The PDK used here is ASAP7 with modified .lib files: the timing, capacitance and power values were changed, while the .lef, .gds and wire RC files are unchanged. All results below are for the modified .lib, and differ from what the original PDK gives.

## src/rtl/wb_port_arbiter.sv

```systemverilog
// wb_port_arbiter: shares the register-file write port between MEM/WB writebacks and queued MDU results
// Ports: clk_i/rst_i (async, active-high reset); pipe_we_i/pipe_addr_i/pipe_data_i MEM/WB write request;
// mdu_valid_i/mdu_addr_i/mdu_data_i/mdu_ready_o MDU result handshake; stall_o pipeline freeze while draining;
// rf_we_o/rf_addr_o/rf_data_o combinational register-file write port.
// Define WB_ARB_STATS_EN to add stall_cnt_o, a saturating count of stalled cycles.
module wb_port_arbiter #(
  parameter int DEPTH      = 2,
  parameter int STARVE_MAX = 4
) (
  input  logic        clk_i,
  input  logic        rst_i,
  input  logic        pipe_we_i,
  input  logic [4:0]  pipe_addr_i,
  input  logic [31:0] pipe_data_i,
  input  logic        mdu_valid_i,
  input  logic [4:0]  mdu_addr_i,
  input  logic [31:0] mdu_data_i,
  output logic        mdu_ready_o,
  output logic        stall_o,
  output logic        rf_we_o,
  output logic [4:0]  rf_addr_o,
  output logic [31:0] rf_data_o
`ifdef WB_ARB_STATS_EN
  ,
  output logic [15:0] stall_cnt_o
`endif
);
  localparam int AW = $clog2(DEPTH);
  localparam int CW = $clog2(DEPTH + 1);
  localparam int WW = $clog2(STARVE_MAX + 1);
  typedef enum logic [1:0] {IDLE, PEND, DRAIN} state_t;
  state_t state, state_nx;
  logic [36:0] mem [DEPTH];
  logic [AW-1:0] rd_ptr, wr_ptr;
  logic [CW-1:0] count, count_nx;
  logic [WW-1:0] wait_cnt, wait_nx;
  logic pipe_req, pipe_win, pop, push, full, empty, drain;
  assign drain       = state == DRAIN;
  assign full        = count == CW'(DEPTH);
  assign empty       = count == '0;
  assign pipe_req    = pipe_we_i && pipe_addr_i != '0;
  assign pipe_win    = !rst_i && !drain && pipe_req;
  assign pop         = !rst_i && !empty && (drain || !pipe_req);
  assign mdu_ready_o = !rst_i && !full;
  // r0 results complete the handshake but are dropped here
  assign push        = mdu_valid_i && mdu_ready_o && mdu_addr_i != '0;
  assign stall_o     = drain;
  assign rf_we_o     = pipe_win || pop;
  assign rf_addr_o   = pop ? mem[rd_ptr][36:32] : pipe_win ? pipe_addr_i : '0;
  assign rf_data_o   = pop ? mem[rd_ptr][31:0] : pipe_win ? pipe_data_i : '0;
  assign count_nx    = count + CW'(push) - CW'(pop);
  // starvation counter saturates so it can never wrap back below the threshold
  assign wait_nx     = pop ? '0
                     : (pipe_win && !empty && wait_cnt != WW'(STARVE_MAX)) ? wait_cnt + WW'(1)
                     : wait_cnt;
  always_comb begin
    state_nx = state;
    case (state)
      IDLE:    state_nx = push ? PEND : IDLE;
      PEND:    state_nx = count_nx == '0 ? IDLE
                        : (wait_nx == WW'(STARVE_MAX) || (full && mdu_valid_i && pipe_win)) ? DRAIN
                        : PEND;
      DRAIN:   state_nx = count_nx == '0 ? IDLE : DRAIN;
      default: state_nx = IDLE;
    endcase
  end
  always_ff @(posedge clk_i or posedge rst_i) begin
    if (rst_i) begin
      state    <= IDLE;
      rd_ptr   <= '0;
      wr_ptr   <= '0;
      count    <= '0;
      wait_cnt <= '0;
    end else begin
      state    <= state_nx;
      rd_ptr   <= rd_ptr + AW'(pop);
      wr_ptr   <= wr_ptr + AW'(push);
      count    <= count_nx;
      wait_cnt <= wait_nx;
    end
  end
  always_ff @(posedge clk_i) begin
    if (push) mem[wr_ptr] <= {mdu_addr_i, mdu_data_i};
  end
`ifdef WB_ARB_STATS_EN
  always_ff @(posedge clk_i or posedge rst_i) begin
    if (rst_i) stall_cnt_o <= '0;
    else if (drain && stall_cnt_o != 16'hFFFF) stall_cnt_o <= stall_cnt_o + 16'd1;
  end
`endif
endmodule

```

## config.mk

```make
export PLATFORM = asap7
export DESIGN_NAME = wb_port_arbiter
export DESIGN_NICKNAME = d
export VERILOG_FILES = /design/src/rtl/wb_port_arbiter.sv
export SDC_FILE = /design/constraint.sdc
export NUM_CORES = 1
export LEC_CHECK = 0
export ABC_AREA = 0
export ABC_CLOCK_PERIOD_IN_PS = 300
export BC_NLDM_LIB_FILES = /design/modified/asap7sc7p5t_AO_RVT_FF_nldm_211120.lib /design/modified/asap7sc7p5t_INVBUF_RVT_FF_nldm_220122.lib /design/modified/asap7sc7p5t_OA_RVT_FF_nldm_211120.lib /design/modified/asap7sc7p5t_SIMPLE_RVT_FF_nldm_211120.lib /design/modified/asap7sc7p5t_SEQ_RVT_FF_nldm_220123.lib
export BUFFER_PORTS_ARGS = -buffer_cell BUFx2_ASAP7_75t_R
export CORE_MARGIN = 1
export CORE_UTILIZATION = 54
export CORNER = BC
export CTS_CLUSTER_SIZE = 28
export DETAILED_ROUTE_END_ITERATION = 8
export HOLD_SLACK_MARGIN = 5.0
export PLACE_DENSITY = 0.9
export SYNTH_ARGS = -nofsm -noshare
export SYNTH_HDL_FRONTEND = slang
export SYNTH_SLANG_ARGS = --single-unit
```

## constraint.sdc

```tcl
# times in ps, capacitances in fF
create_clock -name clk_i -period 300 [get_ports clk_i]
set_clock_uncertainty 5 [all_clocks]
set_input_delay 45 -clock clk_i [delete_from_list [all_inputs] [get_ports clk_i]]
set_output_delay 45 -clock clk_i [all_outputs]
set_load 10 [all_outputs]
```

## asap7_excerpts/config.mk

```make
# Excerpt of asap7/config.mk
# A value set with ?= is a default, which the design's own settings replace.
export DONT_USE_CELLS          = *x1p*_ASAP7* *xp*_ASAP7*
export DONT_USE_CELLS          += SDF* ICG*
export PLACE_DENSITY ?= 0.60
export MIN_ROUTING_LAYER       ?= M2
export MIN_CLK_ROUTING_LAYER   ?= M4
export MAX_ROUTING_LAYER       ?= M7
```

## asap7_excerpts/tech.lef

```lef
# Excerpt of asap7/lef/asap7_tech_1x_201209.lef
LAYER M1
  TYPE ROUTING ;
  DIRECTION VERTICAL ;
  PITCH 0.036 ;
  WIDTH 0.018 ;
END M1
LAYER M2
  TYPE ROUTING ;
  DIRECTION HORIZONTAL ;
  WIDTH 0.018 ;
  PITCH 0.045 0.036 ;
END M2
LAYER M3
  TYPE ROUTING ;
  DIRECTION VERTICAL ;
  PITCH 0.036 ;
  WIDTH 0.018 ;
END M3
LAYER M4
  TYPE ROUTING ;
  DIRECTION HORIZONTAL ;
  PITCH 0.048 ;
  WIDTH 0.024 ;
END M4
LAYER M5
  TYPE ROUTING ;
  DIRECTION VERTICAL ;
  PITCH 0.048 ;
  WIDTH 0.024 ;
END M5
LAYER M6
  TYPE ROUTING ;
  DIRECTION HORIZONTAL ;
  PITCH 0.064 ;
  WIDTH 0.032 ;
END M6
LAYER M7
  TYPE ROUTING ;
  DIRECTION VERTICAL ;
  PITCH 0.064 ;
  WIDTH 0.032 ;
  TYPE ROUTING ;
  DIRECTION VERTICAL ;
END M7
# Excerpt of asap7/lef/asap7sc7p5t_28_R_1x_220121a.lef
SITE asap7sc7p5t
  CLASS CORE ;
  SIZE 0.054 BY 0.270 ;
END asap7sc7p5t
```

## asap7_excerpts/setRC.tcl

```tcl
# Excerpt of asap7/setRC.tcl
# Resistance in kohm and capacitance in fF, per um of wire. Final timing uses extracted values instead.
set_layer_rc -layer M2 -resistance 4.62311E-02 -capacitance 1.84542E-01
set_layer_rc -layer M3 -resistance 3.63251E-02 -capacitance 1.53955E-01
set_layer_rc -layer M4 -resistance 2.03083E-02 -capacitance 1.89434E-01
set_layer_rc -layer M5 -resistance 1.93005E-02 -capacitance 1.71593E-01
set_layer_rc -layer M6 -resistance 1.18619E-02 -capacitance 1.76146E-01
set_layer_rc -layer M7 -resistance 1.25311E-02 -capacitance 1.47030E-01
set_wire_rc -signal -resistance 3.23151E-02 -capacitance 1.73323E-01
set_wire_rc -clock -resistance 5.13971E-02 -capacitance 1.44549E-01
```

## asap7_excerpts/modified/cells.lib

```liberty
/* modified .lib (not the original values) */
/* Excerpt of the modified library that the flow read. It holds, for a selection of cell families,
   the type with the most instances after synthesis (run 1). It also covers part of the worst setup
   path after synthesis (run 1). Some of that path's arcs have their delay table, with only the
   index points near the path's slews and loads. Of an arc's conditions, only those that set its
   delay on the path are kept. Further tables are examples, with their first few index points only.
   All files have the units and conditions of the first. Other cells, attributes and tables are
   omitted. */
/* /design/modified/asap7sc7p5t_AO_RVT_FF_nldm_211120.lib (modified) */
library (asap7sc7p5t_AO_RVT_FF_nldm_211120) {
  delay_model : table_lookup;
  capacitive_load_unit (1,ff);
  leakage_power_unit : "1pW";
  time_unit : "1ps";
  voltage_unit : "1V";
  nom_voltage : 0.77;
  lu_table_template (delay_template_7x7_x1) {
    variable_1 : input_net_transition;
    variable_2 : total_output_net_capacitance;
  }
  power_lut_template (power_template_7x7_x1) {
    variable_1 : input_transition_time;
    variable_2 : total_output_net_capacitance;
  }
  cell (AO21x1_ASAP7_75t_R) {
    area : 0.08748;
    leakage_power () {
      value : 82.8353;
    }
    pin (Y) {
      direction : output;
      function : "(A1 * A2) + (B)";
      internal_power () {
        related_pin : "B";
        when : "(!A1 * !A2)";
        rise_power (power_template_7x7_x1) {
          index_1 ("5, 10");
          index_2 ("0.72, 1.44, 2.88");
          values ( \
            "0.166914, 0.174767, 0.181577", \
            "0.1589, 0.165361, 0.17241" \
          );
        }
      }
    }
    pin (A1) {
      direction : input;
      capacitance : 0.613808;
      rise_capacitance : 0.613808;
      fall_capacitance : 0.605481;
    }
    pin (A2) {
      direction : input;
      capacitance : 0.627831;
      rise_capacitance : 0.627831;
      fall_capacitance : 0.627661;
    }
    pin (B) {
      direction : input;
      capacitance : 0.628118;
      rise_capacitance : 0.62055;
      fall_capacitance : 0.628118;
    }
  }
  cell (AO32x1_ASAP7_75t_R) {
    area : 0.11664;
    pin (Y) {
      direction : output;
      function : "(A1 * A2 * A3) + (B1 * B2)";
      timing () {
        related_pin : "A1";
        timing_sense : positive_unate;
        timing_type : combinational;
        when : "(A2 * A3 * B1 * !B2)";
        cell_rise (delay_template_7x7_x1) {
          index_1 ("10, 20, 40");
          index_2 ("5.76, 11.52, 23.04");
          values ( \
            "46.7255, 68.4464, 111.369", \
            "50.5412, 72.2746, 115.207", \
            "56.1897, 77.9843, 120.937" \
          );
        }
      }
    }
    pin (A1) {
      direction : input;
      capacitance : 0.550374;
      rise_capacitance : 0.545523;
      fall_capacitance : 0.550374;
    }
    pin (A2) {
      direction : input;
      capacitance : 0.46504;
      rise_capacitance : 0.46504;
      fall_capacitance : 0.461724;
    }
    pin (A3) {
      direction : input;
      capacitance : 0.512274;
      rise_capacitance : 0.512274;
      fall_capacitance : 0.508694;
    }
    pin (B1) {
      direction : input;
      capacitance : 0.48105;
      rise_capacitance : 0.480307;
      fall_capacitance : 0.48105;
    }
    pin (B2) {
      direction : input;
      capacitance : 0.438658;
      rise_capacitance : 0.438658;
      fall_capacitance : 0.433575;
    }
  }
}
/* /design/modified/asap7sc7p5t_INVBUF_RVT_FF_nldm_220122.lib (modified) */
library (asap7sc7p5t_INVBUF_RVT_FF_nldm_211120) {
  lu_table_template (delay_template_7x7_x1) {
    variable_1 : input_net_transition;
    variable_2 : total_output_net_capacitance;
  }
  cell (BUFx2_ASAP7_75t_R) {
    area : 0.0729;
    leakage_power () {
      value : 73.062;
    }
    pin (Y) {
      direction : output;
      function : "A";
      timing () {
        related_pin : "A";
        timing_sense : positive_unate;
        timing_type : combinational;
        cell_rise (delay_template_7x7_x1) {
          index_1 ("20, 40");
          index_2 ("5.76, 11.52");
          values ( \
            "26.3126, 35.001", \
            "30.5656, 39.3369" \
          );
        }
      }
    }
    pin (A) {
      direction : input;
      capacitance : 0.502027;
      rise_capacitance : 0.502027;
      fall_capacitance : 0.501734;
    }
  }
  cell (BUFx6f_ASAP7_75t_R) {
    area : 0.1458;
    pin (Y) {
      direction : output;
      function : "A";
      timing () {
        related_pin : "A";
        timing_sense : positive_unate;
        timing_type : combinational;
        cell_fall (delay_template_7x7_x1) {
          index_1 ("5, 10, 20, 40");
          index_2 ("2.88, 5.76, 11.52, 23.04");
          values ( \
            "13.0616, 14.8882, 17.9577, 23.4031", \
            "14.9689, 16.7822, 19.8744, 25.3088", \
            "18.4135, 20.2549, 23.2904, 28.7217", \
            "23.3573, 25.3008, 28.4771, 34.0256" \
          );
        }
      }
    }
    pin (A) {
      direction : input;
      capacitance : 1.15985;
      rise_capacitance : 1.15985;
      fall_capacitance : 1.15677;
    }
  }
  cell (INVx1_ASAP7_75t_R) {
    area : 0.04374;
    leakage_power () {
      value : 27.7238;
    }
    pin (Y) {
      direction : output;
      function : "!A";
      timing () {
        related_pin : "A";
        timing_sense : negative_unate;
        timing_type : combinational;
        cell_rise (delay_template_7x7_x1) {
          index_1 ("5, 10, 20");
          index_2 ("0.72, 1.44");
          values ( \
            "8.33986, 11.511", \
            "10.7132, 14.2113", \
            "14.0719, 18.7185" \
          );
        }
      }
    }
    pin (A) {
      direction : input;
      capacitance : 0.581159;
      rise_capacitance : 0.581126;
      fall_capacitance : 0.581159;
    }
  }
}
/* /design/modified/asap7sc7p5t_OA_RVT_FF_nldm_211120.lib (modified) */
library (asap7sc7p5t_OA_RVT_FF_nldm_211120) {
  lu_table_template (delay_template_7x7_x1) {
    variable_1 : input_net_transition;
    variable_2 : total_output_net_capacitance;
  }
  cell (OA211x2_ASAP7_75t_R) {
    area : 0.11664;
    pin (Y) {
      direction : output;
      function : "(A1 * B * C) + (A2 * B * C)";
      timing () {
        related_pin : "C";
        timing_sense : positive_unate;
        timing_type : combinational;
        when : "(A1 * A2 * B)";
        cell_fall (delay_template_7x7_x1) {
          index_1 ("10, 20, 40");
          index_2 ("1.44, 2.88");
          values ( \
            "27.8105, 30.6407", \
            "30.9928, 33.8277", \
            "37.8746, 40.7115" \
          );
        }
      }
    }
    pin (A1) {
      direction : input;
      capacitance : 0.470814;
      rise_capacitance : 0.466876;
      fall_capacitance : 0.470814;
    }
    pin (A2) {
      direction : input;
      capacitance : 0.496265;
      rise_capacitance : 0.495958;
      fall_capacitance : 0.496265;
    }
    pin (B) {
      direction : input;
      capacitance : 0.380205;
      rise_capacitance : 0.380205;
      fall_capacitance : 0.374353;
    }
    pin (C) {
      direction : input;
      capacitance : 0.389117;
      rise_capacitance : 0.389117;
      fall_capacitance : 0.382054;
    }
  }
  cell (OA21x2_ASAP7_75t_R) {
    area : 0.10206;
    leakage_power () {
      value : 130.232;
    }
    pin (Y) {
      direction : output;
      function : "(A1 * B) + (A2 * B)";
    }
    pin (A1) {
      direction : input;
      capacitance : 0.537971;
      rise_capacitance : 0.530804;
      fall_capacitance : 0.537971;
    }
    pin (A2) {
      direction : input;
      capacitance : 0.564186;
      rise_capacitance : 0.564186;
      fall_capacitance : 0.564126;
    }
    pin (B) {
      direction : input;
      capacitance : 0.553599;
      rise_capacitance : 0.553599;
      fall_capacitance : 0.547449;
    }
  }
}
/* /design/modified/asap7sc7p5t_SIMPLE_RVT_FF_nldm_211120.lib (modified) */
library (asap7sc7p5t_SIMPLE_RVT_FF_nldm_250407) {
  lu_table_template (delay_template_7x7) {
    variable_1 : input_net_transition;
    variable_2 : total_output_net_capacitance;
  }
  power_lut_template (power_template_7x7) {
    variable_1 : input_transition_time;
    variable_2 : total_output_net_capacitance;
  }
  cell (AND4x1_ASAP7_75t_R) {
    area : 0.10206;
    cell_leakage_power : 108.92;
    leakage_power () {
      value : 108.92;
    }
    pin (Y) {
      direction : output;
      function : "(A * B * C * D)";
      timing () {
        related_pin : "A";
        timing_sense : positive_unate;
        timing_type : combinational;
        cell_rise (delay_template_7x7) {
          index_1 ("5, 10");
          index_2 ("0.72, 1.44, 2.88");
          values ( \
            "23.7929, 27.3995, 33.4537", \
            "25.2399, 28.8449, 34.884" \
          );
        }
      }
    }
    pin (A) {
      direction : input;
      capacitance : 0.585255;
      rise_capacitance : 0.584185;
      fall_capacitance : 0.585255;
    }
    pin (B) {
      direction : input;
      capacitance : 0.546335;
      rise_capacitance : 0.546335;
      fall_capacitance : 0.536951;
    }
    pin (C) {
      direction : input;
      capacitance : 0.544779;
      rise_capacitance : 0.544779;
      fall_capacitance : 0.534562;
    }
    pin (D) {
      direction : input;
      capacitance : 0.56075;
      rise_capacitance : 0.56075;
      fall_capacitance : 0.549885;
    }
  }
  cell (NAND2x1_ASAP7_75t_R) {
    area : 0.08748;
    cell_leakage_power : 73.753;
    leakage_power () {
      value : 73.753;
    }
    pin (Y) {
      direction : output;
      function : "(!A) + (!B)";
      timing () {
        related_pin : "A";
        timing_sense : negative_unate;
        timing_type : combinational;
        cell_rise (delay_template_7x7) {
          index_1 ("5, 10");
          index_2 ("0.72, 1.44");
          values ( \
            "11.4773, 14.4407", \
            "13.9031, 16.8841" \
          );
        }
      }
      internal_power () {
        related_pin : "B";
        rise_power (power_template_7x7) {
          index_1 ("5, 10, 20");
          index_2 ("0.72, 1.44, 2.88");
          values ( \
            "0.282301, 0.308647, 0.332752", \
            "0.257475, 0.280333, 0.306919", \
            "0.248699, 0.262373, 0.280718" \
          );
        }
      }
    }
    pin (A) {
      direction : input;
      capacitance : 0.981872;
      rise_capacitance : 0.981872;
      fall_capacitance : 0.951232;
    }
    pin (B) {
      direction : input;
      capacitance : 0.9833;
      rise_capacitance : 0.981835;
      fall_capacitance : 0.9833;
    }
  }
  cell (NOR2x1_ASAP7_75t_R) {
    area : 0.08748;
    cell_leakage_power : 70.6443;
    leakage_power () {
      value : 70.6443;
    }
    pin (Y) {
      direction : output;
      function : "(!A * !B)";
    }
    pin (A) {
      direction : input;
      capacitance : 0.827974;
      rise_capacitance : 0.80009;
      fall_capacitance : 0.827974;
    }
    pin (B) {
      direction : input;
      capacitance : 0.839184;
      rise_capacitance : 0.839184;
      fall_capacitance : 0.837695;
    }
  }
  cell (NOR2x2_ASAP7_75t_R) {
    area : 0.1458;
    pin (Y) {
      direction : output;
      function : "(!A * !B)";
      timing () {
        related_pin : "B";
        timing_sense : negative_unate;
        timing_type : combinational;
        cell_rise (delay_template_7x7) {
          index_1 ("10, 20");
          index_2 ("2.88, 5.76");
          values ( \
            "16.2852, 22.787", \
            "20.4648, 28.118" \
          );
        }
      }
    }
    pin (A) {
      direction : input;
      capacitance : 1.60232;
      rise_capacitance : 1.54947;
      fall_capacitance : 1.60232;
    }
    pin (B) {
      direction : input;
      capacitance : 1.6922;
      rise_capacitance : 1.6922;
      fall_capacitance : 1.68899;
    }
  }
  cell (OR3x1_ASAP7_75t_R) {
    area : 0.08748;
    cell_leakage_power : 117.947;
    leakage_power () {
      value : 117.947;
    }
    pin (Y) {
      direction : output;
      function : "(A) + (B) + (C)";
    }
    pin (A) {
      direction : input;
      capacitance : 0.437976;
      rise_capacitance : 0.437976;
      fall_capacitance : 0.437153;
    }
    pin (B) {
      direction : input;
      capacitance : 0.410835;
      rise_capacitance : 0.402978;
      fall_capacitance : 0.410835;
    }
    pin (C) {
      direction : input;
      capacitance : 0.433;
      rise_capacitance : 0.424219;
      fall_capacitance : 0.433;
    }
  }
  cell (OR5x1_ASAP7_75t_R) {
    area : 0.11664;
    pin (Y) {
      direction : output;
      function : "(A) + (B) + (C) + (D) + (E)";
      timing () {
        related_pin : "E";
        timing_sense : positive_unate;
        timing_type : combinational;
        cell_fall (delay_template_7x7) {
          index_1 ("5, 10, 20");
          index_2 ("0.72, 1.44");
          values ( \
            "48.8379, 53.7593", \
            "50.133, 55.0422", \
            "52.3874, 57.3004" \
          );
        }
      }
    }
    pin (A) {
      direction : input;
      capacitance : 0.380118;
      rise_capacitance : 0.380118;
      fall_capacitance : 0.378842;
    }
    pin (B) {
      direction : input;
      capacitance : 0.35006;
      rise_capacitance : 0.342426;
      fall_capacitance : 0.35006;
    }
    pin (C) {
      direction : input;
      capacitance : 0.348718;
      rise_capacitance : 0.340713;
      fall_capacitance : 0.348718;
    }
    pin (D) {
      direction : input;
      capacitance : 0.34899;
      rise_capacitance : 0.340363;
      fall_capacitance : 0.34899;
    }
    pin (E) {
      direction : input;
      capacitance : 0.376305;
      rise_capacitance : 0.367129;
      fall_capacitance : 0.376305;
    }
  }
  cell (TIEHIx1_ASAP7_75t_R) {
    area : 0.04374;
    cell_leakage_power : 1.20214;
    leakage_power () {
      value : 1.20214;
    }
    pin (H) {
      direction : output;
      function : "1";
    }
  }
  cell (XNOR2x2_ASAP7_75t_R) {
    area : 0.16038;
    cell_leakage_power : 196.044;
    leakage_power () {
      value : 196.044;
    }
    pin (Y) {
      direction : output;
      function : "(A * B) + (!A * !B)";
      timing () {
        related_pin : "A";
        timing_sense : non_unate;
        timing_type : combinational;
        cell_rise (delay_template_7x7) {
          index_1 ("5, 10");
          index_2 ("1.44, 2.88, 5.76");
          values ( \
            "25.7118, 28.5233, 33.5711", \
            "27.1445, 29.9627, 35.0054" \
          );
        }
      }
    }
    pin (A) {
      direction : input;
      capacitance : 1.02813;
      rise_capacitance : 1.02204;
      fall_capacitance : 1.02813;
    }
    pin (B) {
      direction : input;
      capacitance : 0.963623;
      rise_capacitance : 0.963623;
      fall_capacitance : 0.872306;
    }
  }
}
/* /design/modified/asap7sc7p5t_SEQ_RVT_FF_nldm_220123.lib (modified) */
library (asap7sc7p5t_SEQ_RVT_FF_nldm_220123) {
  lu_table_template (delay_template_7x7) {
    variable_1 : input_net_transition;
    variable_2 : total_output_net_capacitance;
  }
  power_lut_template (passive_power_template_7x1) {
    variable_1 : input_transition_time;
  }
  cell (DFFHQNx1_ASAP7_75t_R) {
    area : 0.2916;
    leakage_power () {
      value : 156.726;
    }
    pin (QN) {
      direction : output;
      function : "IQN";
      timing () {
        related_pin : "CLK";
        timing_sense : non_unate;
        timing_type : rising_edge;
        cell_rise (delay_template_7x7) {
          index_1 ("5, 10, 20");
          index_2 ("0.72, 1.44, 2.88");
          values ( \
            "45.2316, 49.6955, 56.9941", \
            "47.3393, 51.7499, 59.0567", \
            "50.7749, 55.2415, 62.5387" \
          );
        }
      }
    }
    pin (CLK) {
      direction : input;
      capacitance : 0.401948;
      rise_capacitance : 0.398436;
      fall_capacitance : 0.401948;
      internal_power () {
        when : "(!D * !QN)";
        fall_power (passive_power_template_7x1) {
          index_1 ("5, 10, 20");
          values ( \
            "0.861327, 0.854374, 0.848186" \
          );
        }
      }
    }
    pin (D) {
      direction : input;
      capacitance : 0.478439;
      rise_capacitance : 0.478439;
      fall_capacitance : 0.476827;
    }
    ff (IQN,IQNN) {
      clocked_on : "CLK";
      next_state : "!D";
    }
  }
}
```

The following results are with the modified .lib, not the original.
After elaboration in Yosys (flattened, before gate mapping)
Memory sizes are Yosys's and may differ from the RTL's.
Cells that the tools add are included.
{ "word_totals": {"output_inout_bits": 40, "regBits": 9, "mem_bits_rw": 74, "wordCells": 54, "n_memories": 1, "input_bits": 78} }
{ "mem_list": {"columns": ["memory", "depth", "width", "read_ports", "rd_ports_with_merged_regs", "wr", "line_no", "rtl"], "rows": [
  ["mem", 2, 37, 1, 0, 1, "33", "logic [36:0] mem [DEPTH];"]
]} }
{ "op_classes": {"reduce_logical": 25, "n_addsub": 5, "muxes": 13, "eq_ne": 5} }
{ "op_table": {"columns": ["cell", "count"], "rows": [
  ["$mux W32", 2],
  ["$logic_and A1 B1 Y1", 12],
  ["$mux W5", 2],
  ["$reduce_bool A5 Y1", 2],
  ["$logic_not A2 Y1", 3],
  ["$mux W2", 3],
  ["$mux W3", 2],
  ["$pmux W2 S3", 1],
  ["$logic_not A1 Y1", 5],
  ["$eq A2 B2 Y1 const B", 2],
  ["$add A3 B1 Y3 const B", 1],
  ["$eq A3 B3 Y1 const B", 1],
  ["$logic_or A1 B1 Y1", 3],
  ["$mux W1", 3],
  ["$ne A3 B3 Y1 const B", 1],
  ["$add A1 B1 Y1", 2],
  ["$add A2 B1 Y2", 1],
  ["$eq A2 B1 Y1 const B", 1],
  ["$sub A2 B1 Y2", 1]
]} }

Depth between registers and ports, before layout
Gate-level depths: netlist (run 1).
{ "depth": {"depth_word": 13, "mapped_depth": 7, "depth_no_buf": 5} }

Least setup slack after synthesis (run 1)
No wires, ideal clock.
{ "synth_timing": {"kind": "in2out", "from": "input port pipe_addr_i[4]", "to": "output port rf_data_o[23]", "path_buffers": 2, "t_required_ps": 250.0, "path_stages": 6, "setup_slack_ps": -3.2, "arrival_time_ps": 253.2, "path_cell_list": "OR5x1 -> OA211x2 -> BUFx6f -> NOR2x2 -> BUFx2 -> AO32x1"} }
{ "synth_via": {"elab_chain_cells": 6, "word_cells_on_any_way": 8, "cone_classes": "2 x mux; 6 x reduce/logical"} }
{ "synth_lines": {"columns": ["item", "line_no", "rtl"], "rows": [
  ["from (decl)", "13", "input logic [4:0] pipe_addr_i,"],
  ["$reduce_bool A5 Y1 (*)", "41", "assign pipe_req = pipe_we_i && pipe_addr_i != '0;"],
  ["$logic_and A1 B1 Y1 (*)", "41", null],
  ["$logic_not A1 Y1", "43", "assign pop = !rst_i && !empty && (drain || !pipe_req);"],
  ["$logic_or A1 B1 Y1", "43", null],
  ["$logic_and A1 B1 Y1", "43", null],
  ["$mux W32 (*)", "50", "assign rf_data_o = pop ? mem[rd_ptr][31:0] : pipe_win ? pipe_data_i : '0;"],
  ["to (decl)", "22", "output logic [31:0] rf_data_o"]
]} }
Mark *: on every way between the ends. The rest lies on a longest branch, timed or not.

Worst setup path after layout (run 1)
{ "layout_timing": {"from": "register state[0]", "to": "output port rf_data_o[22]"} }
{ "layout_via": {"elab_chain_cells": 6, "word_cells_on_any_way": 8, "cone_classes": "1 x eq/ne; 2 x mux; 5 x reduce/logical"} }
{ "layout_lines": {"columns": ["item", "line_no", "rtl"], "rows": [
  ["from (decl)", "32", "state_t state, state_nx;"],
  ["from (signal assigned)", "75", "state <= state_nx;"],
  ["$eq A2 B2 Y1 (*)", "38", "assign drain = state == DRAIN;"],
  ["$logic_not A1 Y1", "42", "assign pipe_win = !rst_i && !drain && pipe_req;"],
  ["$logic_and A1 B1 Y1 (2 in series)", "42", null],
  ["$mux W32", "50", null],
  ["$mux W32 (*)", "50", null]
]} }
Marks and branches as above.

Cells and area after synthesis (run 1), for the excerpt's cell types
{ "synth_cell_usage": {"columns": ["cell", "count", "total_area_um2"], "rows": [
  ["NAND2x1", 78, 6.823],
  ["DFFHQNx1", 74, 21.578],
  ["AO21x1", 74, 6.474],
  ["NOR2x1", 70, 6.124],
  ["AO32x1", 37, 4.316],
  ["BUFx2", 23, 1.677],
  ["INVx1", 11, 0.481],
  ["OA21x2", 6, 0.612],
  ["XNOR2x2", 5, 0.802],
  ["OA211x2", 4, 0.467],
  ["AND4x1", 3, 0.306],
  ["OR3x1", 3, 0.262],
  ["OR5x1", 2, 0.233],
  ["BUFx6f", 1, 0.146],
  ["NOR2x2", 1, 0.146],
  ["TIEHIx1", 1, 0.044],
  ["types not in the excerpt (13)", 36, 6.328],
  ["all cells", 429, 56.818]
]} }

Worst setup path after synthesis (run 1), arc by arc
No wires, ideal clock.
{ "synth_launch": {"kind": "in2out", "port_arrival_ps": 45.0} }
{ "synth_arcs": {"columns": ["cell", "arc", "edge_in_out", "input_slew_ps", "output_load_fF", "cell_delay_ps"], "rows": [
  ["OR5x1", "E to Y", "fall to fall", 0.0, 0.38, 45.2],
  ["OA211x2", "C to Y", "fall to fall", 14.7, 1.16, 28.7],
  ["BUFx6f", "A to Y", "fall to fall", 10.2, 7.99, 18.1],
  ["NOR2x2", "B to Y", "fall to rise", 11.4, 3.53, 18.4],
  ["BUFx2", "A to Y", "rise to rise", 30.2, 6.56, 29.7],
  ["AO32x1", "A1 to Y", "rise to rise", 25.5, 10.00, 68.1]
]} }
{ "synth_path_end": {"arrival_time_ps": 253.2, "t_required_ps": 250.0, "setup_slack_ps": -3.2} }

The following results are with the modified .lib, not the original.
==> results.txt, run 1 <==
outcome: finished, violations left
failing checks: negative setup slack
fin cells: 681
Pleak: 50.2 nW
clk root buf: BUFx2
flop-to-flop setup slack: 35 ps
area share of the largest cell type after synthesis: 38.0%
vias in the first global route: 4684
multi-input logic area: 29.7 µm²
Synth Warn #: 1
Fin. Hold Viols: 0
Longest Clk Path Bufs: 2
Final Cycle Share: 111%
initial DRC count: 97
Filler cells: 439
TritonCTS Buffers: 9
DR WL/cell: 2.09 µm
Worst-path clk slew: 27 ps
Least-Margin Pin Slew: 102 ps
final worst slack: -32.6 ps
Die W: 12.3 µm
M4 Wirelength: 164 µm
DRC Markers: 0
commonest non-fill, non-tap cells in the layout: BUFx2 (126), NAND2x1 (78), AO21x1 (74), DFFHQNx1 (74), NOR2x1 (70)
GRT Resource Usage Total: 11.7%
critical path's slowest cell: DFFASRHQNx1
mean number of vias per cell: 7.06
WS Path Type: register to output port
routed vias: 4810
synthesized instance count: 429
grt total ovfl: 0
Initial Util: 55.7%
Max-slew headroom: 68.2%
layout cell share with drive strength beyond 1: 41.2%
clock latency on the worst-skew pair: 50 ps
Mapped Area: 56.8 µm²
DP HPWL: 875 µm
minimum clock period: 333 ps
buffer and inverter count on the worst path: 3
M3 wire length: 721 µm
clock sinks: 83
CTS tree: done
FP Rows: 37
max-cap viol count: 0
DRT antenna net count: 0
HP Class: input pin to register
Crit path max-delay family: compound AO/OA/AOI/OAI gates
H-tree Lvls: 3
IO buf count: 117
Final GP Congestion: 0.544
CP Max Fanout: 10
ant diodes: 0
Placed Cells: 613
I/O pin cnt: 118
leading area contributor after synthesis: DFFHQNx1
power density over cell area: 35500 mW/mm²
CORE AREA: 102 µm²
Design Power: 0.00274 W
Max VDD drop: 12.8 mV
Routed WL: 1420 µm
M2 Wirelength: 466 µm
# setup viols final: 38
#FFs+latches synth: 83
FMAX: 3.01 GHz
Mean Syn Cell Area: 0.132 µm²
register area share after synthesis: 44.0%
Worst EP arrival: 283 ps
# nets final: 680
Cell Chain, Critical Path: INVx2, OA211x2, BUFx4f, AND2x6, AO32x2, BUFx6f
ranking of synthesized cells by area: DFFHQNx1 (38%), NAND2x1 (12%), AO21x1 (11%), NOR2x1 (11%), AO32x1 (7.6%)
die area: 150 µm²
Die H: 12.3 µm
RSZ-0062 raised after global routing: yes
largest net degree at the start of global routing: 45
placed cell area: 67.6 µm²
Distinct cells, synth: 29
area grow syn2layout: 35.7%
most common cell after layout, fill and taps aside: BUFx2
fin. max-slew vios: 0
Worst path max stage delay: 71 ps
Startpoint Class: register
Sequential Area: 25.0 µm²
first-pass GRT wire length: 2260 µm
CP required: 250 ps
crit path capture type: output port
1st-pass router iterations: 4
cell area after layout: 77.1 µm²
Yosys cell counts:
master / number
AND3x1: 3
BUFx3: 8
AND2x2: 2
OAI21x1: 5
AOI211x1: 1
DFFHQNx1: 74
BUFx2: 23
XNOR2x2: 5
NAND3x1: 1
AND4x1: 3
AO22x1: 1
OR4x2: 1
NAND2x1: 78
NOR2x2: 1
AO33x2: 1
INVx2: 1
INVx1: 11
OR3x1: 3
OA21x2: 6
AO32x1: 37
BUFx6f: 1
OR5x1: 2
AOI21x1: 2
AO21x1: 74
OA211x2: 4
AND2x6: 1
NOR2x1: 70
DFFASRHQNx1: 9
TIEHIx1: 1
final timing paths:
check,start,endpoint,cells past startpoint
worst max-delay path,state[0],rf_data_o[22],6
worst min-delay path,mdu_addr_i[4],mem[1][36],3
worst max register to register,state[0],count[1],7
worst min register to register,mem[1][36],mem[1][36],1
max in group asynchronous,rst_i,rd_ptr,4
min in group asynchronous,rst_i,wait_cnt[2],3
cell families (layout without fill, tap and decap cells):
| group | count (synthesis) | after routing | synth area share [%] |
|---|---|---|---|
| AO/OA/AOI/OAI | 131 | 131 | 23.1 |
| XOR/XNOR | 5 | 5 | 1.41 |
| buffers and inverters | 44 | 210 | 5.39 |
| flip-flops | 83 | 83 | 44.0 |
| other | 1 | 9 | 0.0770 |
| AND/OR/NAND/NOR | 165 | 169 | 26.0 |
power by group:
group | total [W] | internal (W) | switching [W]
sequential | 0.00110 | 0.000937 | 0.000162
clock | 0.000301 | 0.000179 | 0.000121
combinational | 0.00134 | 0.000703 | 0.000634
total | 0.00274 | 0.00182 | 0.000917
cell type report:
| type | count | area share (%) |
|---|---|---|
| tie cells | 9 | 0.511 |
| clock inverters | 1 | 0.0946 |
| flip-flops and latches | 83 | 32.4 |
| inverters | 12 | 0.738 |
| well taps | 74 | 2.80 |
| clock buffers | 15 | 2.57 |
| repair buffers | 182 | 22.4 |
| multi-input cells | 305 | 38.5 |
sequential cells by signal (all words and copies together) (netlist names):
| signal | flops |
|---|---|
| rd_ptr | 1 |
| state | 2 |
| wait_cnt | 3 |
| wr_ptr | 1 |
| count | 2 |
| mem | 74 |
through the flow:
step	utilization (%)	hold slack [ps]	setup WS [ps]	setup TNS (ps)
2_1_floorplan	-	31.3	-3.21	-25.7
3_3_place_gp	66.3	38.8	-5.58	-93.7
3_5_place_dp	66.3	39.5	-7.06	-127
4_1_cts	75.1	5.08	-31.1	-1044
5_1_grt	75.6	5.27	-37.8	-1292
6_report	75.6	7.15	-32.6	-1074
worst min-delay path, cell delays in order:
cell     delay [ps]
BUFx2            14
NAND2x1          14
OAI21x1           6
routing by layer:
layer  share of wire (%)  global-route usage (%)
M7                     0                       0
M6                     0                       0
M5                   5.1                    4.23
M4                    12                    3.96
M3                    51                    25.2
M2                    33                    23.3
timing repair:
| action | in CTS | in global routing |
|---|---|---|
| endpoints found under the hold margin | 63 | 2 |
| gates resized for setup | 106 | 4 |
| pin swaps | 5 | 5 |
| gates cloned | 4 | 1 |
| setup buffers | 7 | 3 |
| setup endpoints to repair | 37 | 38 |
| hold buffers | 36 | 1 |
(Power assumes the default switching activity.)
==> run 2: changes to the inputs <==
--- a/config.mk
+++ b/config.mk
@@ -6,11 +6,13 @@
 export NUM_CORES = 1
 export LEC_CHECK = 0
 export ABC_AREA = 0
-export ABC_CLOCK_PERIOD_IN_PS = 300
+export ABC_CLOCK_PERIOD_IN_PS = 360
 export BC_NLDM_LIB_FILES = /design/modified/asap7sc7p5t_AO_RVT_FF_nldm_211120.lib /design/modified/asap7sc7p5t_INVBUF_RVT_FF_nldm_220122.lib /design/modified/asap7sc7p5t_OA_RVT_FF_nldm_211120.lib /design/modified/asap7sc7p5t_SIMPLE_RVT_FF_nldm_211120.lib /design/modified/asap7sc7p5t_SEQ_RVT_FF_nldm_220123.lib
 export BUFFER_PORTS_ARGS = -buffer_cell BUFx2_ASAP7_75t_R
+export CELL_PAD_IN_SITES_DETAIL_PLACEMENT = 1
+export CELL_PAD_IN_SITES_GLOBAL_PLACEMENT = 1
 export CORE_MARGIN = 1
-export CORE_UTILIZATION = 54
+export CORE_UTILIZATION = 42
 export CORNER = BC
 export CTS_CLUSTER_SIZE = 28
 export DETAILED_ROUTE_END_ITERATION = 8
==> constraint.sdc (replaced) <==
# times in ps, capacitances in fF
create_clock -name clk_i -period 360 [get_ports clk_i]
set_clock_uncertainty 5 [all_clocks]
set_input_delay 54 -clock clk_i [delete_from_list [all_inputs] [get_ports clk_i]]
set_output_delay 54 -clock clk_i [all_outputs]
set_load 10 [all_outputs]
The following results are with the modified .lib, not the original.
==> run 2 against run 1 <==
Net effect: the flow now finishes without violations; combinational power is 28% lower; sequential power shrank 17%; clock power fell by 20%; highest routed layer unchanged; wire length down 5.3%; critical endpoint is now rf_data_o[19]; largest power group unchanged; sequential share of layout area is 3.8 points higher; count of clock-buffer cells in the layout is 1 lower; flip-flop and latch count unchanged; global-route usage decreased by 2.7 points; critical path type unchanged; die area grew 24%; final cell count down 6.8%; utilization decreased by 23 points.
==> results.txt, run 2 (same netlist as run 1, synthesis figures left out) <==
outcome: finished clean (was finished, violations left)
FP Rows: 42 (was 37)
RSZ-0062 raised after global routing: no (was yes)
ant diodes: 0 (unchanged)
# nets final: 624 (was 680)
Max VDD drop: 7.79 mV (was 12.8 mV)
commonest non-fill, non-tap cells in the layout: BUFx2 (118), NAND2x1 (78), DFFHQNx1 (74) (was BUFx2 (126), NAND2x1 (78), AO21x1 (74), DFFHQNx1 (74), NOR2x1 (70))
Switching Share: 34.6% (was 33.5%)
Die H: 13.6 µm (was 12.3 µm)
minimum clock period: 351 ps
clock latency on the worst-skew pair: 51 ps (was 50 ps)
combinational power share: 45.5% (was 48.9%)
Worst EP arrival: 292 ps (was 283 ps)
1st-pass router iterations: 4 (unchanged)
Longest Clk Path Bufs: 2 (unchanged)
flop-to-flop setup slack: 51 ps (was 35 ps)
HP Class: input pin to asynchronous set/reset pin (was input pin to register)
Routed WL: 1350 µm (was 1420 µm)
largest net degree at the start of global routing: 75 (was 45)
routed vias: 4352 (was 4810)
Hold Buf Count CTS: 0 (was 36)
Flop pwr share: 43.2% (was 40.2%)
first-pass GRT wire length: 2100 µm (was 2260 µm)
DRT antenna net count: 0 (unchanged)
DP HPWL: 967 µm (was 875 µm)
CP required: 301 ps (was 250 ps)
Worst-path clk slew: 18 ps (was 27 ps)
fin. max-slew vios: 0 (unchanged)
max-cap viol count: 0 (unchanged)
Startpoint Class: register (unchanged)
Post-Route Setup TNS: 0 ps (was -1074 ps)
area grow syn2layout: 21.4% (was 35.7%)
crit path capture type: output port (unchanged)
worst-case reg-to-reg path depth: 7 (unchanged)
Cell Chain, Critical Path: INVx1, OA211x2, NOR2x2, BUFx3, AO32x1, BUFx2 (was INVx2, OA211x2, BUFx4f, AND2x6, AO32x2, BUFx6f)
Placed Cells: 616 (was 613)
layout cell share with drive strength beyond 1: 31.2% (was 41.2%)
Top Registers: mem x74, wait_cnt x3 (unchanged)
Largest Register: mem (unchanged)
initial DRC count: 87 (was 97)
H-tree Lvls: 3 (unchanged)
most common cell after layout, fill and taps aside: BUFx2 (unchanged)
fin cells: 635 (was 681)
Largest register FFs: 74 (unchanged)
Pleak: 42.6 nW (was 50.2 nW)
DRC Markers: 0 (unchanged)
# setup viols final: 0 (was 38)
die area: 186 µm² (was 150 µm²)
Final Cycle Share: 97.5%
GRT Resource Usage Total: 8.96% (was 11.7%)
grt total ovfl: 0 (unchanged)
reg2reg start: count[0] (was state[0])
FMAX: 2.85 GHz
critical path's slowest cell: DFFASRHQNx1 (unchanged)
vias in the first global route: 4421 (was 4684)
DR WL/cell: 2.12 µm (was 2.09 µm)
Clock power frac: 11.3% (was 11.0%)
Least-Margin Pin Slew: 139 ps (was 102 ps)
Initial Util: 43.4% (was 55.7%)
I/O pin cnt: 118 (unchanged)
mean number of vias per cell: 6.85 (was 7.06)
clk root buf: BUFx4 (was BUFx2)
CORE AREA: 131 µm² (was 102 µm²)
TritonCTS Buffers: 9 (unchanged)
Max-slew headroom: 56.6% (was 68.2%)
Fin. Hold Viols: 0 (unchanged)
clock sinks: 83 (unchanged)
NetSw: 0.000733 W (was 0.000917 W)
CP Max Fanout: 28 (was 10)
IO buf count: 117 (unchanged)
Final GP Congestion: 0.536 (was 0.544)
WS Path Type: register to output port (unchanged)
RR Endpoint: mem[0][18] (was count[1])
Worst path max stage delay: 60 ps (was 71 ps)
Die W: 13.6 µm (was 12.3 µm)
Pint: 0.00138 W (was 0.00182 W)
CTS tree: done (unchanged)
crit path from: state[0] (unchanged)
power density over cell area: 30700 mW/mm² (was 35500 mW/mm²)
[run 2: cell type report]
class                   instances  area [µm²]
clock inverters                 2       0.175
multi-input cells             301        28.8
clock buffers                  14        1.81
fillers                       958        62.1
flip-flops and latches         83        25.0
well taps                      84        2.45
inverters                      12       0.554
repair buffers                130        9.84
tie cells                       9       0.394
[run 2: through the flow]
step | util, % | setup slack (ps) | instance area, µm² | hold slack (ps) | total power (W)
after floorplan | - | 38.8 | 57.2 | 37.5 | 0.00173
after detailed placement | 50.9 | 24.7 | 66.7 | 39.1 | 0.00188
final | 52.6 | 9.08 | 69.0 | 11.3 | 0.00212
after global placement | 50.9 | 30.5 | 66.7 | 38.7 | 0.00186
after CTS | 52.5 | 4.40 | 68.8 | 8.52 | 0.00212
after global routing | 52.6 | 6.48 | 69.0 | 7.65 | 0.00218
[run 2: worst max-delay path, delay by kind of cell (launching register included)]
family,cells,cell delay [ps]
buf+inv,3,79
simple gates,1,14
compound gates,2,69
flops,1,60
[run 2: how the worst max path moves through the flow]
| stage | end | slack (ps) | cells past startpoint |
|---|---|---|---|
| final | rf_data_o[19] | 9 | 6 |
| after global routing | rf_data_o[19] | 6 | 5 |
| after CTS | rf_data_o[19] | 4 | 6 |
| after floorplan | rf_data_o[23] | 39 | 6 |
| after global placement | rf_data_o[21] | 30 | 7 |
| after detailed placement | rf_data_o[19] | 25 | 7 |
[run 2: repair_timing]
item / in CTS / in global routing
setup buffers: 1 / 2
endpoints found under the hold margin: 0 / 0
gates resized for setup: 1 / 0
pin swaps: 0 / 0
endpoints found under the setup margin: 28 / 28
[run 2: power by group through the flow]
stage               Clock (W)  Combinational [W]  Sequential [W]
floorplan                   0           0.000807        0.000921
global placement            0           0.000931        0.000930
detailed placement          0           0.000946        0.000937
CTS                  0.000243           0.000957        0.000917
global route         0.000253            0.00100        0.000926
finish               0.000240           0.000963        0.000914
[run 2: routing by layer]
layer  global-route usage, %  vias up  routed length (µm)
M1                         -     1705                   -
M2                      17.9     2310                 479
M3                      19.0      259                 666
M4                      3.08       78                 127
M5                      3.63        0                  75
M6                         0        0                   0
M7                         0        -                   0
==> run 3: changes to the inputs <==
==> constraint.sdc (replaced) <==
# times in ps, capacitances in fF
create_clock -name clk_i -period 360 [get_ports clk_i]
set_clock_uncertainty 5 [all_clocks]
set_input_delay 0 -clock clk_i [delete_from_list [all_inputs] [get_ports clk_i]]
set_output_delay 0 -clock clk_i [all_outputs]
set_load 10 [all_outputs]
The following results are with the modified .lib, not the original.
==> run 3 against run 2 <==
Net effect: wire length increased by 47%; register-to-register slack got worse by 20 ps; sequential power increased by 2%; setup slack improved by 20 ps; total power increased by 9.9%; critical endpoint is now rf_data_o[11]; highest routed layer unchanged.
==> results.txt, run 3 (same netlist as run 1, synthesis figures left out) <==
max-cap viol count: 0 (unchanged)
first-pass GRT wire length: 2540 µm (was 2100 µm)
WS Path Type: register to output port (unchanged)
ant diodes: 0 (unchanged)
CTS tree: done (unchanged)
Die H: 13.6 µm (unchanged)
Post-Route Setup TNS: 0 ps (unchanged)
IO buf count: 117 (unchanged)
DRC Markers: 0 (unchanged)
H-tree Lvls: 3 (unchanged)
fin. max-slew vios: 0 (unchanged)
flop-to-flop setup slack: 30 ps (was 51 ps)
Longest Clk Path Bufs: 2 (unchanged)
initial DRC count: 101 (was 87)
Die W: 13.6 µm (unchanged)
Top Registers: mem x74, wait_cnt x3 (unchanged)
commonest non-fill, non-tap cells in the layout: BUFx2 (312), NAND2x1 (78), AO21x1 (74), DFFHQNx1 (74), NOR2x1 (70) (was BUFx2 (118), NAND2x1 (78), DFFHQNx1 (74))
Top Usage Layer GRT: M3 (unchanged)
clock latency on the worst-skew pair: 51 ps (about the same)
grt M2 use: 20.6% (was 17.9%)
largest net degree at the start of global routing: 75 (unchanged)
vias in the first global route: 5145 (was 4421)
final worst slack: 29.4 ps (was 9.08 ps)
DRT antenna net count: 0 (unchanged)
CP required: 355 ps (was 301 ps)
die area: 186 µm² (unchanged)
outcome: finished clean (unchanged)
cell area after layout: 83.0 µm² (was 69.0 µm²)
Placed Cells: 612 (was 616)
Largest register FFs: 74 (unchanged)
Worst-path clk slew: 18 ps (about the same)
placed cell area: 66.5 µm² (was 66.7 µm²)
# nets final: 813 (was 624)
fin cells: 824 (was 635)
Fin. Hold Viols: 0 (unchanged)
Initial Util: 43.4% (unchanged)
most common cell after layout, fill and taps aside: BUFx2 (unchanged)
reg2reg start: count[0] (unchanged)
Max VDD drop: 7.04 mV (was 7.79 mV)
RR Endpoint: mem[0][18] (unchanged)
mean number of vias per cell: 6.63 (was 6.85)
GR Layer Usage M4: 3.02% (was 3.08%)
I/O pin cnt: 118 (unchanged)
Max-slew headroom: 57.4% (was 56.6%)
CP Max Fanout: 37 (was 28)
Final Cycle Share: 91.8% (was 97.5%)
Design Power: 0.00233 W (was 0.00212 W)
Place WS: 68.2 ps (was 24.7 ps)
power density over cell area: 28000 mW/mm² (was 30700 mW/mm²)
Largest Register: mem (unchanged)
GRT Resource Usage Total: 11.1% (was 8.96%)
grt total ovfl: 0 (unchanged)
DP HPWL: 928 µm (was 967 µm)
clock sinks: 83 (unchanged)
worst-case reg-to-reg path depth: 7 (unchanged)
Least-Margin Pin Slew: 136 ps (was 139 ps)
DR WL/cell: 2.40 µm (was 2.12 µm)
CORE AREA: 131 µm² (unchanged)
routed vias: 5463 (was 4352)
Hold Crit Depth: 7
RSZ-0062 raised after global routing: no (unchanged)
layout cell share with drive strength beyond 1: 48.6% (was 31.2%)
Final GP Congestion: 0.536 (about the same)
clk root buf: BUFx4 (unchanged)
WHS Endpoint: mem[1][27]
Startpoint Class: register (unchanged)
Pleak: 49.9 nW (was 42.6 nW)
area grow syn2layout: 46.2% (was 21.4%)
crit path capture type: output port (unchanged)
Routed WL: 1980 µm (was 1350 µm)
Worst EP arrival: 326 ps (was 292 ps)
HP Class: input pin to register (was input pin to asynchronous set/reset pin)
FP Rows: 42 (unchanged)
TritonCTS Buffers: 9 (unchanged)
worst hold start: mdu_data_i[27]
FMAX: 3.03 GHz (was 2.85 GHz)
1st-pass router iterations: 4 (unchanged)
minimum clock period: 331 ps (was 351 ps)
# setup viols final: 0 (unchanged)
GR Util M3: 25.2% (was 19.0%)
==> run 3: power breakdown <==
part	internal [W]	total, W	leakage (nW)	switching [W]
registers	0.000782	0.000930	13.0	0.000147
logic	0.000565	0.00112	35.3	0.000557
clock network	0.000168	0.000275	1.60	0.000107
total	0.00152	0.00233	49.9	0.000811
==> run 3: worst max-delay path by stage <==
stage / start / depth (start not counted) / end
2_1_floorplan: count[0] / 7 / mem[0][4]
3_3_place_gp: count[1] / 5 / rf_addr_o[0]
3_5_place_dp: count[0] / 6 / mem[0][6]
4_1_cts: count[1] / 5 / rf_addr_o[0]
5_1_grt: state[0] / 5 / rf_data_o[11]
6_report: state[0] / 5 / rf_data_o[11]
==> run 3: stage by stage <==
stage | hold slack [ps] | utilization [%]
6_report | 12.1 | 63.4
2_1_floorplan | -13.7 | -
3_3_place_gp | 10.4 | 50.7
5_1_grt | 11.0 | 63.4
4_1_cts | -40.4 | 59.5
3_5_place_dp | 11.3 | 50.7
==> run 3: worst max-delay path: stages, from the launching register on <==
cell and delay (ps):
DFFASRHQNx1 68, INVx1 22, OA211x2 39, AND2x6 37, AO32x1 54, BUFx2 32
==> run 3: per-layer routing <==
metal	vias to the layer above	wire length, µm
M2	2954	617
M5	0	104
M4	90	150
M7	-	0
M1	2083	-
M3	336	1110
M6	0	0
==> run 3: cell type report <==
cell class | instances | area [µm²]
tap | 84 | 2.45
tie | 9 | 0.394
clock buffer | 15 | 2.14
timing repair buffer | 319 | 23.7
inverter | 12 | 0.554
fill | 1063 | 48.0
multi-input combinational | 301 | 28.8
sequential | 83 | 25.0
clock inverter | 1 | 0.0875
==> run 3: what timing repair did <==
action | in CTS | in global routing
resized for setup | 0 | 0
endpoints found under the hold margin | 89 | 35
setup buffers | 0 | 3
endpoints found under the setup margin | 0 | 21
hold buffers | 127 | 66
